$ cat config.mk
export PLATFORM = ihp-sg13g2
export DESIGN_NAME = life_gen_engine
export DESIGN_NICKNAME = d
export VERILOG_FILES = /design/src/rtl/life_pkg.sv /design/src/rtl/life_cell_rule.sv /design/src/rtl/life_gen_engine.sv
export SDC_FILE = /design/constraint.sdc
export NUM_CORES = 1
export LEC_CHECK = 0
export BUFFER_PORTS_ARGS = -buffer_cell sg13g2_buf_4
export CAP_MARGIN = 20
export CORE_UTILIZATION = 43
export DETAILED_ROUTE_END_ITERATION = 10
export SLEW_MARGIN = 20
export SYNTH_ARGS = -nofsm -noshare
export SYNTH_HDL_FRONTEND = slang
export SYNTH_SLANG_ARGS = --single-unit
export TNS_END_PERCENT = 5
$ cat constraint.sdc
create_clock -name clk -period 2.4 [get_ports clk]
set_input_delay 0 -clock clk [delete_from_list [all_inputs] [get_ports clk]]
set_output_delay 0 -clock clk [all_outputs]
set_load 0.02 [all_outputs]
$ cat src/rtl/life_pkg.sv
// ----------------------------------------------------------------------------
// life_pkg
// Shared constants and types for the 8x8 Game-of-Life generation engine.
//   COLS, ROWS, CELLS : board geometry
//   SEED              : power-on board (the "HW" pattern), bit i = cell i
//   state_e           : generation FSM states
// ----------------------------------------------------------------------------
package life_pkg;

    localparam int COLS  = 8;
    localparam int ROWS  = 8;
    localparam int CELLS = COLS * ROWS;

    // Cells {3,6,8,12,19,22,24,28,35,38,40,42,44,52,53,57,59}
    localparam logic [CELLS-1:0] SEED = 64'h0A30_1548_1148_1148;

    typedef enum logic [1:0] {
        IDLE,
        COMPUTE,
        SWAP
    } state_e;

endpackage

$ cat src/rtl/life_cell_rule.sv
// ----------------------------------------------------------------------------
// life_cell_rule
// Combinational Conway rule for one cell.
// Ports:
//   alive_i      : current state of the cell
//   nbrs_i[7:0]  : the eight neighbour states (off-board already forced dead)
//   next_alive_o : cell state in the next generation
// ----------------------------------------------------------------------------
module life_cell_rule (
    input  logic       alive_i,
    input  logic [7:0] nbrs_i,
    output logic       next_alive_o
);

    logic [3:0] nbr_cnt;

    // NOTE: every always_comb output gets a default before any branch or loop,
    // so no path can leave it unassigned and infer a latch.
    always_comb begin
        nbr_cnt = '0;
        for (int k = 0; k < 8; k++) begin
            nbr_cnt = nbr_cnt + 4'(nbrs_i[k]);
        end
        // Birth on exactly 3; survival on 2 or 3.
        next_alive_o = (nbr_cnt == 4'd3) || (alive_i && (nbr_cnt == 4'd2));
    end

endmodule

$ cat src/rtl/life_gen_engine.sv
// ----------------------------------------------------------------------------
// life_gen_engine
// Holds the displayed 8x8 board and computes the next generation one cell per
// cycle into a work buffer, then swaps it in on a single edge so the renderer
// never sees a partially updated board.
//
// Ports:
//   clk        : pixel clock
//   reset      : synchronous, active-high reset
//   frame_tick : one-cycle pulse per video frame
//   run        : advance automatically every GEN_FRAMES frame ticks
//   step       : one-cycle pulse, request one generation when idle
//   seed_load  : one-cycle pulse, load seed_data into the displayed board
//   seed_data  : board to load, bit i = cell i
//   rd_addr    : renderer cell index, row*8 + col
//   rd_data    : displayed cell at rd_addr (combinational)
//   busy       : generation in progress
//   gen_done   : one-cycle pulse when a new board becomes visible
//   generation : generations since reset/load, wraps at 16 bits
//
// Build option: define LIFE_TORUS_EN to wrap neighbours modulo the board size
// in both axes; otherwise off-board neighbours read as dead.
// ----------------------------------------------------------------------------
module life_gen_engine
    import life_pkg::*;
#(
    parameter int COLS_LOG2  = $clog2(COLS),
    parameter int ROWS_LOG2  = $clog2(ROWS),
    parameter int GEN_FRAMES = 60
) (
    input  logic                                  clk,
    input  logic                                  reset,
    input  logic                                  frame_tick,
    input  logic                                  run,
    input  logic                                  step,
    input  logic                                  seed_load,
    input  logic [(1<<(COLS_LOG2+ROWS_LOG2))-1:0] seed_data,
    input  logic [COLS_LOG2+ROWS_LOG2-1:0]        rd_addr,
    output logic                                  rd_data,
    output logic                                  busy,
    output logic                                  gen_done,
    output logic [15:0]                           generation
);

    localparam int N_W     = COLS_LOG2 + ROWS_LOG2;
    localparam int N_CELLS = 1 << N_W;

`ifdef LIFE_TORUS_EN
    localparam bit TORUS = 1'b1;
`else
    localparam bit TORUS = 1'b0;
`endif

    state_e               state_q,      state_d;
    logic [N_W-1:0]       idx_q,        idx_d;
    logic [5:0]           frame_cnt_q,  frame_cnt_d;
    logic [15:0]          generation_q, generation_d;
    logic [N_CELLS-1:0]   display_q,    display_d;
    logic [N_CELLS-1:0]   work_q,       work_d;
    logic                 gen_done_q,   gen_done_d;

    // ------------------------------------------------------------------
    // Neighbour gather for the cell being computed (always from display).
    // Row/column arithmetic wraps naturally in its own width; the *_ok
    // flags kill the wrapped reads on a dead-border board.
    // ------------------------------------------------------------------
    logic [ROWS_LOG2-1:0] cur_row, row_up, row_dn;
    logic [COLS_LOG2-1:0] cur_col, col_lf, col_rt;
    logic                 up_ok, dn_ok, lf_ok, rt_ok;
    logic [7:0]           nbrs;
    logic                 next_cell;

    always_comb begin
        cur_row = idx_q[N_W-1:COLS_LOG2];
        cur_col = idx_q[COLS_LOG2-1:0];
        row_up  = cur_row - ROWS_LOG2'(1);
        row_dn  = cur_row + ROWS_LOG2'(1);
        col_lf  = cur_col - COLS_LOG2'(1);
        col_rt  = cur_col + COLS_LOG2'(1);

        up_ok = TORUS || (cur_row != '0);
        dn_ok = TORUS || (cur_row != '1);
        lf_ok = TORUS || (cur_col != '0);
        rt_ok = TORUS || (cur_col != '1);

        nbrs[0] = up_ok && lf_ok && display_q[{row_up,  col_lf }];
        nbrs[1] = up_ok          && display_q[{row_up,  cur_col}];
        nbrs[2] = up_ok && rt_ok && display_q[{row_up,  col_rt }];
        nbrs[3] = lf_ok          && display_q[{cur_row, col_lf }];
        nbrs[4] = rt_ok          && display_q[{cur_row, col_rt }];
        nbrs[5] = dn_ok && lf_ok && display_q[{row_dn,  col_lf }];
        nbrs[6] = dn_ok          && display_q[{row_dn,  cur_col}];
        nbrs[7] = dn_ok && rt_ok && display_q[{row_dn,  col_rt }];
    end

    life_cell_rule u_rule (
        .alive_i      (display_q[idx_q]),
        .nbrs_i       (nbrs),
        .next_alive_o (next_cell)
    );

    // ------------------------------------------------------------------
    // Next-state logic
    // ------------------------------------------------------------------
    logic auto_start;

    always_comb begin
        state_d      = state_q;
        idx_d        = idx_q;
        frame_cnt_d  = frame_cnt_q;
        generation_d = generation_q;
        display_d    = display_q;
        work_d       = work_q;
        gen_done_d   = 1'b0;
        auto_start   = 1'b0;

        if (seed_load) begin
            // Overrides everything, including an in-flight generation.
            display_d    = seed_data;
            work_d       = '0;
            state_d      = IDLE;
            idx_d        = '0;
            generation_d = '0;
            frame_cnt_d  = '0;
        end else begin
            case (state_q)
                IDLE: begin
                    auto_start = run && frame_tick &&
                                 (frame_cnt_q == 6'(GEN_FRAMES - 1));
                    if (run && frame_tick) begin
                        frame_cnt_d = frame_cnt_q + 6'd1;
                    end
                    // step and an automatic start on the same edge merge
                    // into one generation.
                    if (step || auto_start) begin
                        state_d     = COMPUTE;
                        idx_d       = '0;
                        frame_cnt_d = '0;
                    end
                end
                COMPUTE: begin
                    work_d[idx_q] = next_cell;
                    idx_d         = idx_q + N_W'(1);
                    if (idx_q == '1) begin
                        state_d = SWAP;
                    end
                end
                SWAP: begin
                    display_d    = work_q;
                    generation_d = generation_q + 16'd1;
                    gen_done_d   = 1'b1;
                    state_d      = IDLE;
                end
                default: begin
                    state_d = IDLE;
                end
            endcase
        end
    end

    // ------------------------------------------------------------------
    // State registers
    // ------------------------------------------------------------------
    // NOTE: sequential state uses non-blocking assignments so every register
    // samples pre-edge values regardless of statement order.
    // NOTE: both boards are flop arrays, not RAM; the displayed board's reset
    // value is functional (the power-on pattern), so both are reset.
    always_ff @(posedge clk) begin
        if (reset) begin
            state_q      <= IDLE;
            idx_q        <= '0;
            frame_cnt_q  <= '0;
            generation_q <= '0;
            display_q    <= SEED;
            work_q       <= '0;
            gen_done_q   <= 1'b0;
        end else begin
            state_q      <= state_d;
            idx_q        <= idx_d;
            frame_cnt_q  <= frame_cnt_d;
            generation_q <= generation_d;
            display_q    <= display_d;
            work_q       <= work_d;
            gen_done_q   <= gen_done_d;
        end
    end

    assign rd_data    = display_q[rd_addr];
    assign busy       = (state_q != IDLE);
    assign gen_done   = gen_done_q;
    assign generation = generation_q;

endmodule
### Word level (Yosys, flattened, before mapping)

Index checks and enable logic that the tools add are counted.

| word-level totals | value |
|---|---|
| register bits | 159 |
| word-level logic and storage cells | 104 |
| input bits | 76 |
| output and inout bits | 19 |

| operators by class | value |
|---|---|
| mux-type cells | 33 |
| reductions and logical operators | 29 |
| $add $sub $neg | 14 |
| equal/unequal tests | 10 |
| magnitude comparators | 11 |

Operators by type and width:

| operator | count |
|---|---|
| 2-to-1 mux 64 bit | 2 |
| < comparator 6 x 7 -> 1 bit, second input constant | 10 |
| bitwise mux 64 bit | 1 |
| binary-select mux 1 bit (select 6 bit) | 10 |
| adder 4 x 1 -> 4 bit | 6 |
| 2-to-1 mux 6 bit | 3 |
| adder 16 x 1 -> 16 bit, second input constant | 1 |
| logical AND 1 bit | 16 |
| adder 6 x 1 -> 6 bit, second input constant | 2 |
| equality test 6 bit, second input constant | 2 |
| 2-to-1 mux 1 bit | 12 |
| case mux 6 bit (2 select lines) | 1 |
| equality test 4 x 2 -> 1 bit, second input constant | 2 |
| nonzero test 2 bit | 4 |
| adder 3 x 1 -> 3 bit, second input constant | 2 |
| demux 1 bit (select 6 bit) | 1 |
| >= comparator 6 x 1 -> 1 bit, second input constant | 1 |
| != test 3 bit, second input constant | 2 |
| AND reduction 2 bit | 3 |
| nonzero test 3 bit | 2 |
| subtractor 3 x 1 -> 3 bit, second input constant | 2 |
| 2-to-1 mux 2 bit | 2 |
| != test 2 bit, second input constant | 2 |
| case mux 2 bit (2 select lines) | 1 |
| 6 further kinds | 7 |

### Depth between registers and ports, before layout

Gate-level depths: netlist of run 1.

| depth | value |
|---|---|
| depth after elaboration | 15 |
| depth in mapped cells | 19 |
| mapped depth without buffers | 13 |

### Modules after synthesis

A second synthesis of run 1 with hierarchy kept.

| unflattened totals | value |
|---|---|
| cell total of the unflattened synthesis | 1217 |
| area total of the unflattened synthesis | 19128.2 sq um |

Modules (own cells, without submodules):

| module | times used | sequential area each (sq um) | cells each | area each (sq um) |
|---|---|---|---|---|
| life_gen_engine | 1 | 7789.2 | 1157 | 18500.4 |
| life_cell_rule | 1 | 0.0 | 60 | 627.8 |

### Worst setup path after synthesis of run 1

No wires, ideal clock.

| timing | value |
|---|---|
| path type | reg-to-reg |
| start point | register idx_q[1] |
| end point | register work_q[47] |
| library setup time | 0.128 ns |
| path buffers | 5 |
| setup slack | 0.081 ns |
| arrival | 2.191 ns |
| stages on the path, launching flop included | 18 |
| required time | 2.272 ns |
| period minus slack after synthesis | 2.319 ns |
| cells stage by stage | dfrbpq_1 buf_8 buf_8 buf_4 mux4_1 mux2_1 nand2_1 o21ai_1 a21oi_1 xor2_1 mux2_1 xnor2_1 o21ai_1 xor2_1 a21oi_2 buf_8 buf_8 o21ai_1 |

| between the ends | value |
|---|---|
| longest elaborated chain between the ends | 15 |
| elaborated cells between the ends (all ways) | 51 |
| classes of those cells | add/sub: 9; order compare: 2; eq/ne: 3; mux: 21; reduce/logical: 16 |

Ends and longest elaborated chain:

| item | RTL line | source |
|---|---|---|
| start, declared | life_gen_engine.sv:55 | `logic [N_W-1:0] idx_q, idx_d;` |
| start signal, assigned | life_gen_engine.sv:179 | `idx_q <= idx_d;` |
| subtractor 3 x 1 -> 3 bit | life_gen_engine.sv:78 | `col_lf = cur_col - COLS_LOG2'(1);` |
| binary-select mux 1 bit (select 6 bit) | life_gen_engine.sv:86 | `nbrs[0] = up_ok && lf_ok && display_q[{row_up, col_lf }];` |
| 2-to-1 mux 1 bit (implied by the code) | life_gen_engine.sv:86 |  |
| logical AND 1 bit | life_gen_engine.sv:86 |  |
| adder 1 x 1 -> 2 bit | life_cell_rule.sv:22 | `nbr_cnt = nbr_cnt + 4'(nbrs_i[k]);` |
| adder 4 x 1 -> 4 bit (6 in a row) | life_cell_rule.sv:22 |  |
| equality test 4 x 2 -> 1 bit | life_cell_rule.sv:25 | `next_alive_o = (nbr_cnt == 4'd3) \|\| (alive_i && (nbr_cnt == 4'd2));` |
| logical AND 1 bit | life_cell_rule.sv:25 |  |
| logical OR 1 bit | life_cell_rule.sv:25 |  |
| bitwise mux 64 bit * | life_gen_engine.sv:142 | `work_d[idx_q] = next_cell;` |
| end signal, assigned | life_gen_engine.sv:183 | `work_q <= work_d;` |
| end, declared | life_gen_engine.sv:59 | `logic [N_CELLS-1:0] work_q, work_d;` |

Mark *: on every way between the ends. The rest lies on a longest branch, timed or not. The select of a mux whose other input is x is not followed.
A chain may end at the register's enable or synchronous reset.

### Final worst setup path of run 1

| timing | value |
|---|---|
| start point | register idx_q[1] |
| end point | register work_q[22] |

Same word-level chain as after synthesis.

==> metrics, run 1 <==
crit path to=work_q[22]; max-fanout violation count=1; Slew @ Worst Pin=0.737 ns; final core occ=60.7%; Cells after Synth=1308; share of cells above drive strength 1=12.7%; top cells by area, synth=dfrbpq_1 39%, mux4_1 7.8%, nand2_1 7.0%; DR WL Metal4=3630 µm; setup ws final=-0.194 ns; Metal2 wire length=26800 µm; Reg-to-Reg End=work_q[22]; Synth warnings=1; Hold Crit Class=input port to flip-flop; initial core utilization=43.9%; post-synthesis cell area=0.0200 mm²; peak supply drop=0.00764 V; origin of the worst setup path=idx_q[1]; clock latency on the worst-skew pair=0.37 ns; flop2flop setup slack=-0.19 ns; Max Fclk=386 MHz; Slew HR=70.6%; post-route DRC violation count=0; DR vias=11700; Nets=1996; TritonCTS Sinks=159; full die area=0.0628 mm²; # diodes=0; Via density=6.08; GRT Util Overall=11.2%; highest-count cells in the layout ignoring fill and taps=278 x buf_1, 191 x nand2_1, 159 x tiehi; port bufs=94; Synth cell types=37; antenna viol nets, final=0; MaxCap Viol Count=0; worst-path fanout max=8; Crit path buffers/inverters=6; CP most frequent cell=buf_8; number of cells on the critical path=19; Core Box Area=0.0455 mm²; final setup vio count=64; GPL Wtd Cong=0.530; Leakage=1320 nW; GRT overflow=0; Reg-to-Reg Start=idx_q[1]; H-tree lvl count=5; CP arrival=2.83 ns; Area Growth Syn to Fin=38.3%; max-slew violation count=0; ordered list of cells on the worst path=buf_8 -> buf_8 -> mux2_1 -> mux4_1 -> a22oi_1 -> nand2b_1 -> o21ai_1 -> a21oi_2 -> xor2_1 -> mux2_1 -> xnor2_1 -> buf_1 -> xnor2_1 -> a21oi_2 -> buf_8 -> buf_16 -> buf_8 -> nand3_1 -> o21ai_1; Critical Path Sink Type=flip-flop; Final Hold Viols=0; Worst path top cell family by delay=multiplexers; Combinational Power Share=10.7%; CP max stage delay=0.23 ns; IO Pins=95; largest net degree at the start of global routing=17; internal power=6.05 mW; cts bufs inserted=49; vias in the first global route=11400; Clock power frac=39.6%; CTS root buffer=buf_8; Yosys top cell by area=dfrbpq_1; total power=7.38 mW; Post-Route WL=53400 µm; CP required=2.64 ns; CTS tree=done; Mean Syn Cell Area=15.3 µm²; n_taps=0; CTS max path bufs=3; CP max-delay cell=dfrbpq_2; top cell type's share of synthesized area=39.0%; DRT iter0 DRCs=913; post-synthesis sequential area ratio=39.0%; Reg power frac=49.8%; critical path class=flip-flop to flip-flop; minimum clock period=2.59 ns; standard-cell rows=56; Die Wd=251 µm; Final Cycle Share=108%; status=complete, but fails checks; DRT Pass-1 Iters=5; pwr/cell area=267 mW/mm²; Setup Skew=0.00926 ns; initial antenna violation count=0; Sw Pwr=1.34 mW; worst r2r path cells=19; startpoint types=flip-flop; failing checks=max-fanout violations, negative setup slack; first-pass GRT wire length=81200 µm; Routed WL per cell=27.8 µm; commonest non-fill, non-tap cell in the layout=buf_1; Sw Share=18.1%; HPWL Detailed=41300 µm; Metal3 wire length=22800 µm; clk slew on worst S/H paths=0.03 ns; die height=251 µm; #FFs+latches synth=159; RSZ-0062 raised after global routing=true
-- flip-flops by register name (all words and copies together) (netlist names) --
register,count
display_q,64
work_q,64
generation,16
frame_cnt_q,6
idx_q,6
state_q,2
gen_done,1
-- synth_stat cells (all sizes together) --
cell type,n
a21o,5
a21oi,116
a221oi,18
a22oi,22
and2,12
and3,4
buf,128
dfrbpq,159
inv,25
mux2,73
mux4,41
nand2,193
nand2b,46
nand3,137
nand3b,7
nand4,5
nor2,127
nor2b,11
nor3,7
nor4,5
o21ai,118
or2,11
or3,4
or4,1
tiehi,1
xnor2,17
xor2,15
-- metal layers --
metal / up-vias / GRT usage, % / part of all wire, %
Metal1: 5803 / - / -
Metal2: 5321 / 27.8 / 50
Metal3: 522 / 17.3 / 43
Metal4: 13 / 0.790 / 6.8
Metal5: - / 0 / 0.23
-- worst min path at each step --
stage	slack, ns	depth (start not counted)	startpoint	end
6_report	0.02	3	reset	idx_q[0]
5_1_grt	0.03	3	reset	idx_q[0]
4_1_cts	0.002	4	reset	work_q[58]
3_5_place_dp	0.19	3	seed_data[45]	display_q[45]
3_3_place_gp	0.19	3	seed_data[45]	display_q[45]
2_1_floorplan	0.12	2	seed_data[62]	display_q[62]
-- stage by stage --
step	TNS (ns)	worst slack, ns	hold slack [ns]	area [µm²]	instances
after floorplan	0	0.0808	0.118	21100	1466
after global placement	-10.40	-0.202	0.189	24300	1772
after detailed placement	-11.95	-0.248	0.194	24300	1772
after CTS	-5.65	-0.119	0.00166	27500	1917
after global routing	-21.53	-0.388	0.0268	27600	1919
final	-10.19	-0.194	0.0203	27600	1919
-- cells by family after synthesis --
group | Yosys count | share of synthesized area (%)
AND/OR/NAND/NOR | 570 | 23.5
AO/OA/AOI/OAI | 279 | 13.5
flip-flops | 159 | 39.0
buffers and inverters | 153 | 7.17
multiplexers | 114 | 14.4
XOR/XNOR | 32 | 2.32
other | 1 | 0.0363
-- final cells by class --
class,count,area (µm²)
Inverter,25,138
Fill cell,2345,17900
Sequential cell,159,7790
Tie cell,159,1150
Clock buffer,49,1500
Clock inverter,1,5.44
Timing Repair Buffer,531,6270
Multi-Input combinational cell,995,10800
-- tightest hold or removal path: cells and delay by family --
kind | cells | cell delay, ns
AND/OR/NAND/NOR | 2 | 0.29
buffers and inverters | 1 | 0.07
-- power by group through the flow --
stage	Sequential [mW]	Clock (mW)	Combinational [mW]
2_1_floorplan	3.68	0	0.355
5_1_grt	3.68	3.05	0.842
3_5_place_dp	3.70	0	0.619
3_3_place_gp	3.70	0	0.613
4_1_cts	3.67	2.93	0.740
6_report	3.68	2.92	0.787
-- what timing repair did --
action	CTS	global route
gates resized for setup	28	17
pin swaps	25	54
hold endpoints to repair	71	0
endpoints found under the setup margin	64	65
setup buffers	19	2
hold buffers	77	0
Power figures use the tool's default switching activity.
==> run 2, diff against run 1 <==
Settings changed: SETUP_SLACK_MARGIN set to 0.4.
==> metrics, run 2 (synthesis results as in run 1) <==
Slew HR=80.7% (+10 points); Combinational Power Share=10.2% (-0.5 points); MaxCap Viol Count=0 (unchanged); RSZ-0062 raised after global routing=true; Hold Slack=0.125 ns (+0.105 ns); worst-path fanout max=8 (unchanged); first-pass GRT wire length=80500 µm (-0.81%); failing checks=max-fanout violations, negative setup slack; Metal2 wire length=26600 µm (-0.66%); Nets=1958 (-1.9%); pwr/cell area=271 mW/mm² (+1.5%); minimum clock period=2.62 ns (+0.0272 ns); Metal3 wire length=22800 µm (about the same); # diodes=0 (unchanged); critical path class=flip-flop to flip-flop; initial core utilization=43.9% (unchanged); total power=7.34 mW (-0.58%); CTS max path bufs=3 (unchanged); Max Fclk=382 MHz (-1.0%); GPL Wtd Cong=0.553 (+4.3%); Post-Route WL=53000 µm (-0.68%); Hold Crit Class=input port to flip-flop; Via density=6.13 (+0.87%); post-route DRC violation count=0 (unchanged); CTS tree=done; DRT Pass-1 Iters=7 (+2); commonest non-fill, non-tap cell in the layout=buf_1; max-slew violation count=0 (unchanged); GRT overflow=0 (unchanged); vias in the first global route=11500 (+0.58%); TritonCTS Sinks=159 (unchanged); startpoint types=flip-flop; Sw Pwr=1.32 mW (-1.0%); Routed WL per cell=28.2 µm (+1.3%); port bufs=94 (unchanged); Final Cycle Share=109% (+1.1 points); Die Wd=251 µm (unchanged); Sw Share=18.0% (-0.082 points); final setup vio count=64 (unchanged); Setup Skew=0.00845 ns (-0.000816 ns); post-place setup slack=-0.281 ns (-0.0333 ns); DR vias=11500 (-1.1%); CP most frequent cell=buf_8; share of cells above drive strength 1=12.8% (+0.097 points); Final Hold Viols=0 (unchanged); Core Box Area=0.0455 mm² (unchanged); Crit path buffers/inverters=5 (-1); antenna viol nets, final=0 (unchanged); Slew @ Worst Pin=0.484 ns (-0.253 ns); peak supply drop=0.0129 V (+68%); Clock power frac=39.7% (about the same); full die area=0.0628 mm² (unchanged); CP required=2.63 ns (about the same); cts bufs inserted=49 (unchanged); Reg-to-Reg Start=idx_q[1]; GRT Util Overall=11.1% (-0.077 points); Reg power frac=50.1% (+0.3 points); Leakage=1340 nW (+1.4%); status=complete, but fails checks; largest net degree at the start of global routing=17 (unchanged); H-tree lvl count=5 (unchanged); Area Growth Syn to Fin=35.5%; CP arrival=2.86 ns (+0.03 ns); die height=251 µm (unchanged); highest-count cells in the layout ignoring fill and taps=244 x buf_1, 192 x nand2_1, 159 x tiehi; hold wc startpoint=run; origin of the worst setup path=idx_q[1]; standard-cell rows=56 (unchanged); DRT iter0 DRCs=902 (-1.2%); ordered list of cells on the worst path=buf_8 -> buf_8 -> mux2_1 -> mux4_1 -> a22oi_1 -> o21ai_1 -> a21oi_2 -> xor2_1 -> mux2_1 -> xnor2_1 -> buf_1 -> xnor2_1 -> a21oi_2 -> buf_8 -> buf_8 -> nand3_1 -> o21ai_1; Multi-input gate area=0.0108 mm² (about the same); max-fanout violation count=1 (unchanged); clk slew on worst S/H paths=0.03 ns (about the same); setup ws final=-0.221 ns (-0.0272 ns); clock latency on the worst-skew pair=0.37 ns (about the same); internal power=6.02 mW (-0.48%); IO Pins=95 (unchanged); initial antenna violation count=0 (unchanged); Critical Path Sink Type=flip-flop; DR WL Metal4=3410 µm (-6.1%); n_taps=0 (unchanged); Reg area=0.00779 mm² (about the same); Worst path top cell family by delay=multiplexers; HPWL Detailed=41200 µm (-0.25%); CP max-delay cell=mux4_1; Fillers=2404 (+2.5%); CP max stage delay=0.26 ns (+0.03 ns); CTS root buffer=buf_8
==> run 2: power groups by stage <==
stage / Clock [mW] / Sequential, mW / Combinational (mW)
floorplan: 0 / 3.68 / 0.355
global placement: 0 / 3.70 / 0.586
detailed placement: 0 / 3.70 / 0.592
CTS: 2.92 / 3.67 / 0.700
global route: 3.05 / 3.68 / 0.802
finish: 2.92 / 3.68 / 0.748
==> run 2: cell type report <==
type | count | area share, %
multi-input cells | 995 | 39.8
flip-flops and latches | 159 | 28.8
repair buffers | 493 | 21.1
clock buffers | 49 | 5.55
tie cells | 159 | 4.26
inverters | 25 | 0.509
clock inverters | 1 | 0.0201
==> run 2: worst paths after layout <==
kind | end | slack, ns | depth (start not counted)
setup reg to reg | work_q[57] | -0.22 | 17
hold / removal | state_q[0] | 0.13 | 6
hold reg to reg | work_q[12] | 0.29 | 2
setup / recovery | work_q[57] | -0.22 | 17
==> run 2: timing repair <==
| item | CTS | global route |
|---|---|---|
| hold buffers | 76 | 0 |
| gates resized for setup | 10 | 27 |
| pin swaps | 11 | 35 |
| setup buffers | 10 | 8 |
| endpoints found under the setup margin | 64 | 75 |
| hold endpoints to repair | 66 | 0 |
==> run 2: worst min-delay path: stages <==
cell,delay (ns)
buf_4,0.06
nand4_1,0.05
nor4_1,0.04
nor2_1,0.10
a21oi_1,0.12
and3_1,0.09
==> run 2: routing by layer <==
metal / track usage, % / part of all wire, %
Metal3: 17.5 / 43
Metal5: 0.0725 / 0.31
Metal4: 0.575 / 6.4
Metal2: 27.3 / 50
==> run 2: metrics by stage <==
stage          setup TNS, ns  area [µm²]  util, %  instances
3_5_place_dp          -15.73       23900     52.6       1737
2_1_floorplan              0       21200        -       1466
5_1_grt               -20.00       27100     59.5       1881
4_1_cts                -9.83       26800     59.0       1873
3_3_place_gp          -11.25       23900     52.6       1737
6_report              -11.59       27100     59.5       1881
==> run 3, diff against run 2 <==
Settings changed: PLACE_DENSITY set to 0.62.
Clock period 2.4 ns to 2.2 ns, I/O delays scaled along.
==> metrics, run 3 (synthesis results as in run 1) <==
cts bufs inserted=49 (unchanged); clk slew on worst S/H paths=0.03 ns (about the same); final setup vio count=64 (unchanged); internal power=6.56 mW (+9.0%); setup ws final=-0.586 ns (-0.365 ns); Final Non-Filler Cells=1941 (+3.2%); highest-count cells in the layout ignoring fill and taps=290 x buf_1, 189 x nand2_1, 159 x tiehi; initial antenna violation count=0 (unchanged); Setup Skew=0.0175 ns (+0.00903 ns); Cell Area, Placed=0.0245 mm² (+2.5%); port bufs=94 (unchanged); DR vias=11500 (-0.64%); startpoint types=flip-flop; vias in the first global route=11500 (+0.32%); n_taps=0 (unchanged); Die Wd=251 µm (unchanged); # diodes=0 (unchanged); CTS root buffer=buf_8; Combinational Power Share=10.3% (about the same); Final Hold Viols=0 (unchanged); Critical Path Sink Type=flip-flop; peak supply drop=0.0184 V (+43%); max-slew violation count=0 (unchanged); clock latency on the worst-skew pair=0.38 ns (about the same); Sw Share=18.1% (+0.078 points); HPWL Detailed=42100 µm (+2.2%); CTS max path bufs=3 (unchanged); max-fanout violation count=1 (unchanged); Final Cycle Share=127% (+17 points); share of cells above drive strength 1=14.0% (+1.1 points); Core Box Area=0.0455 mm² (unchanged); dpl cells=1803 (+3.8%); CP required=2.43 ns (-0.20 ns); critical path class=flip-flop to flip-flop; largest net degree at the start of global routing=17 (unchanged); standard-cell rows=56 (unchanged); commonest non-fill, non-tap cell in the layout=buf_1; first-pass GRT wire length=81000 µm (+0.58%); Routed WL per cell=27.5 µm (-2.6%); final core occ=60.9% (+1.4 points); CP arrival=3.02 ns (+0.16 ns); worst-path fanout max=6 (-2); antenna viol nets, final=0 (unchanged); RSZ-0062 raised after global routing=true; GRT Util Overall=11.2% (+0.11 points); TritonCTS Sinks=159 (unchanged); pwr/cell area=289 mW/mm² (+6.7%); status=complete, but fails checks; Reg power frac=49.9% (-0.2 points); Post-Route WL=53300 µm (+0.54%); Leakage=1310 nW (-2.6%); Fin Setup TNS=-31.90 ns (-20.31 ns); failing checks=max-fanout violations, negative setup slack; Slew HR=82.3% (+1.7 points); design area=0.0277 mm² (+2.3%); Area Growth Syn to Fin=38.7%; Max Fclk=359 MHz (-5.9%); CTS tree=done; Clock power frac=39.8% (about the same); full die area=0.0628 mm² (unchanged); die height=251 µm (unchanged); GRT overflow=0 (unchanged); minimum clock period=2.79 ns (+0.165 ns); initial core utilization=43.9% (unchanged); Slew @ Worst Pin=0.443 ns (-0.0417 ns); DRT Pass-1 Iters=4 (-3); Fillers=2398 (-0.25%); H-tree lvl count=5 (unchanged); Via density=5.90 (-3.7%); post-route DRC violation count=0 (unchanged); MaxCap Viol Count=0 (unchanged); Sw Pwr=1.45 mW (+9.6%); IO Pins=95 (unchanged); DRT iter0 DRCs=764 (-15%); Nets=2018 (+3.1%); Hold Crit Class=input port to flip-flop; GPL Wtd Cong=0.536 (-3.2%)
## run 3: cell types whose count changed in the layout (fill, tap and decap cells not counted), moves of 2 or more
cell / change
buf_4: -2
dfrbpq_1: -4
nand2_2: +3
buf_1: +46
mux2_2: +2
dlygate4sd3_1: -6
nand2_1: -3
buf_16: +5
buf_2: +16
mux2_1: -2
dfrbpq_2: +4
## run 3: repair_timing
item                                    CTS  global route
hold endpoints to repair                 66             0
setup buffers                            11             7
pin swaps                                34            37
endpoints found under the setup margin   74            82
resized for setup                        29            28
hold buffers                             70             0
## run 3: per-layer routing
layer   vias to the layer above  routed length [µm]  global-route usage [%]
Metal5                        -                  96                  0.0613
Metal2                     5231               27100                    27.5
Metal1                     5848                   -                       -
Metal4                        6                2800                   0.457
Metal3                      368               23300                    17.8
## run 3: stage by stage
| step | hold WS (ns) | worst slack [ns] | power (mW) |
|---|---|---|---|
| after CTS | 0.123 | -0.418 | 8.00 |
| after detailed placement | 0.168 | -0.445 | 4.71 |
| after global placement | 0.167 | -0.416 | 4.70 |
| after floorplan | 0.118 | -0.115 | 4.40 |
| final | 0.130 | -0.586 | 8.01 |
| after global routing | 0.131 | -0.751 | 8.23 |
## run 3: final timing paths
| path | startpoint | end | slack (ns) | cells past startpoint |
|---|---|---|---|---|
| worst max-delay path | idx_q[1] | work_q[37] | -0.59 | 20 |
| worst min-delay path | run | state_q[0] | 0.13 | 6 |
| worst max register to register | idx_q[1] | work_q[37] | -0.59 | 20 |
| worst min register to register | work_q[1] | work_q[1] | 0.29 | 2 |
## run 3: critical path, cell delays in order (launching register included)
cell      delay, ns
dfrbpq_2       0.22
buf_16         0.10
buf_16         0.07
nor2b_2        0.14
a221oi_1       0.13
o21ai_1        0.11
buf_2          0.13
o21ai_1        0.08
a21o_1         0.14
a221oi_1       0.15
xor2_1         0.17
xnor2_1        0.12
xnor2_1        0.16
buf_2          0.12
xnor2_1        0.09
a21oi_2        0.16
buf_2          0.13
buf_8          0.08
buf_1          0.07
nand3_1        0.11
o21ai_1        0.14
## run 3: power groups by stage
| stage | clock network, mW | registers (mW) | logic, mW |
|---|---|---|---|
| after floorplan | 0 | 4.02 | 0.387 |
| after global placement | 0 | 4.03 | 0.672 |
| after detailed placement | 0 | 4.03 | 0.677 |
| after CTS | 3.21 | 4.00 | 0.794 |
| after global routing | 3.34 | 4.00 | 0.886 |
| final | 3.19 | 4.00 | 0.826 |
## run 3: cell type report
type / count / area (µm²) / area share, %
repair buffers: 553 / 6310 / 22.8
clock inverters: 1 / 5.44 / 0.0196
inverters: 25 / 140 / 0.504
flip-flops and latches: 159 / 7800 / 28.2
tie cells: 159 / 1150 / 4.17
clock buffers: 49 / 1500 / 5.43
multi-input cells: 995 / 10800 / 39.0
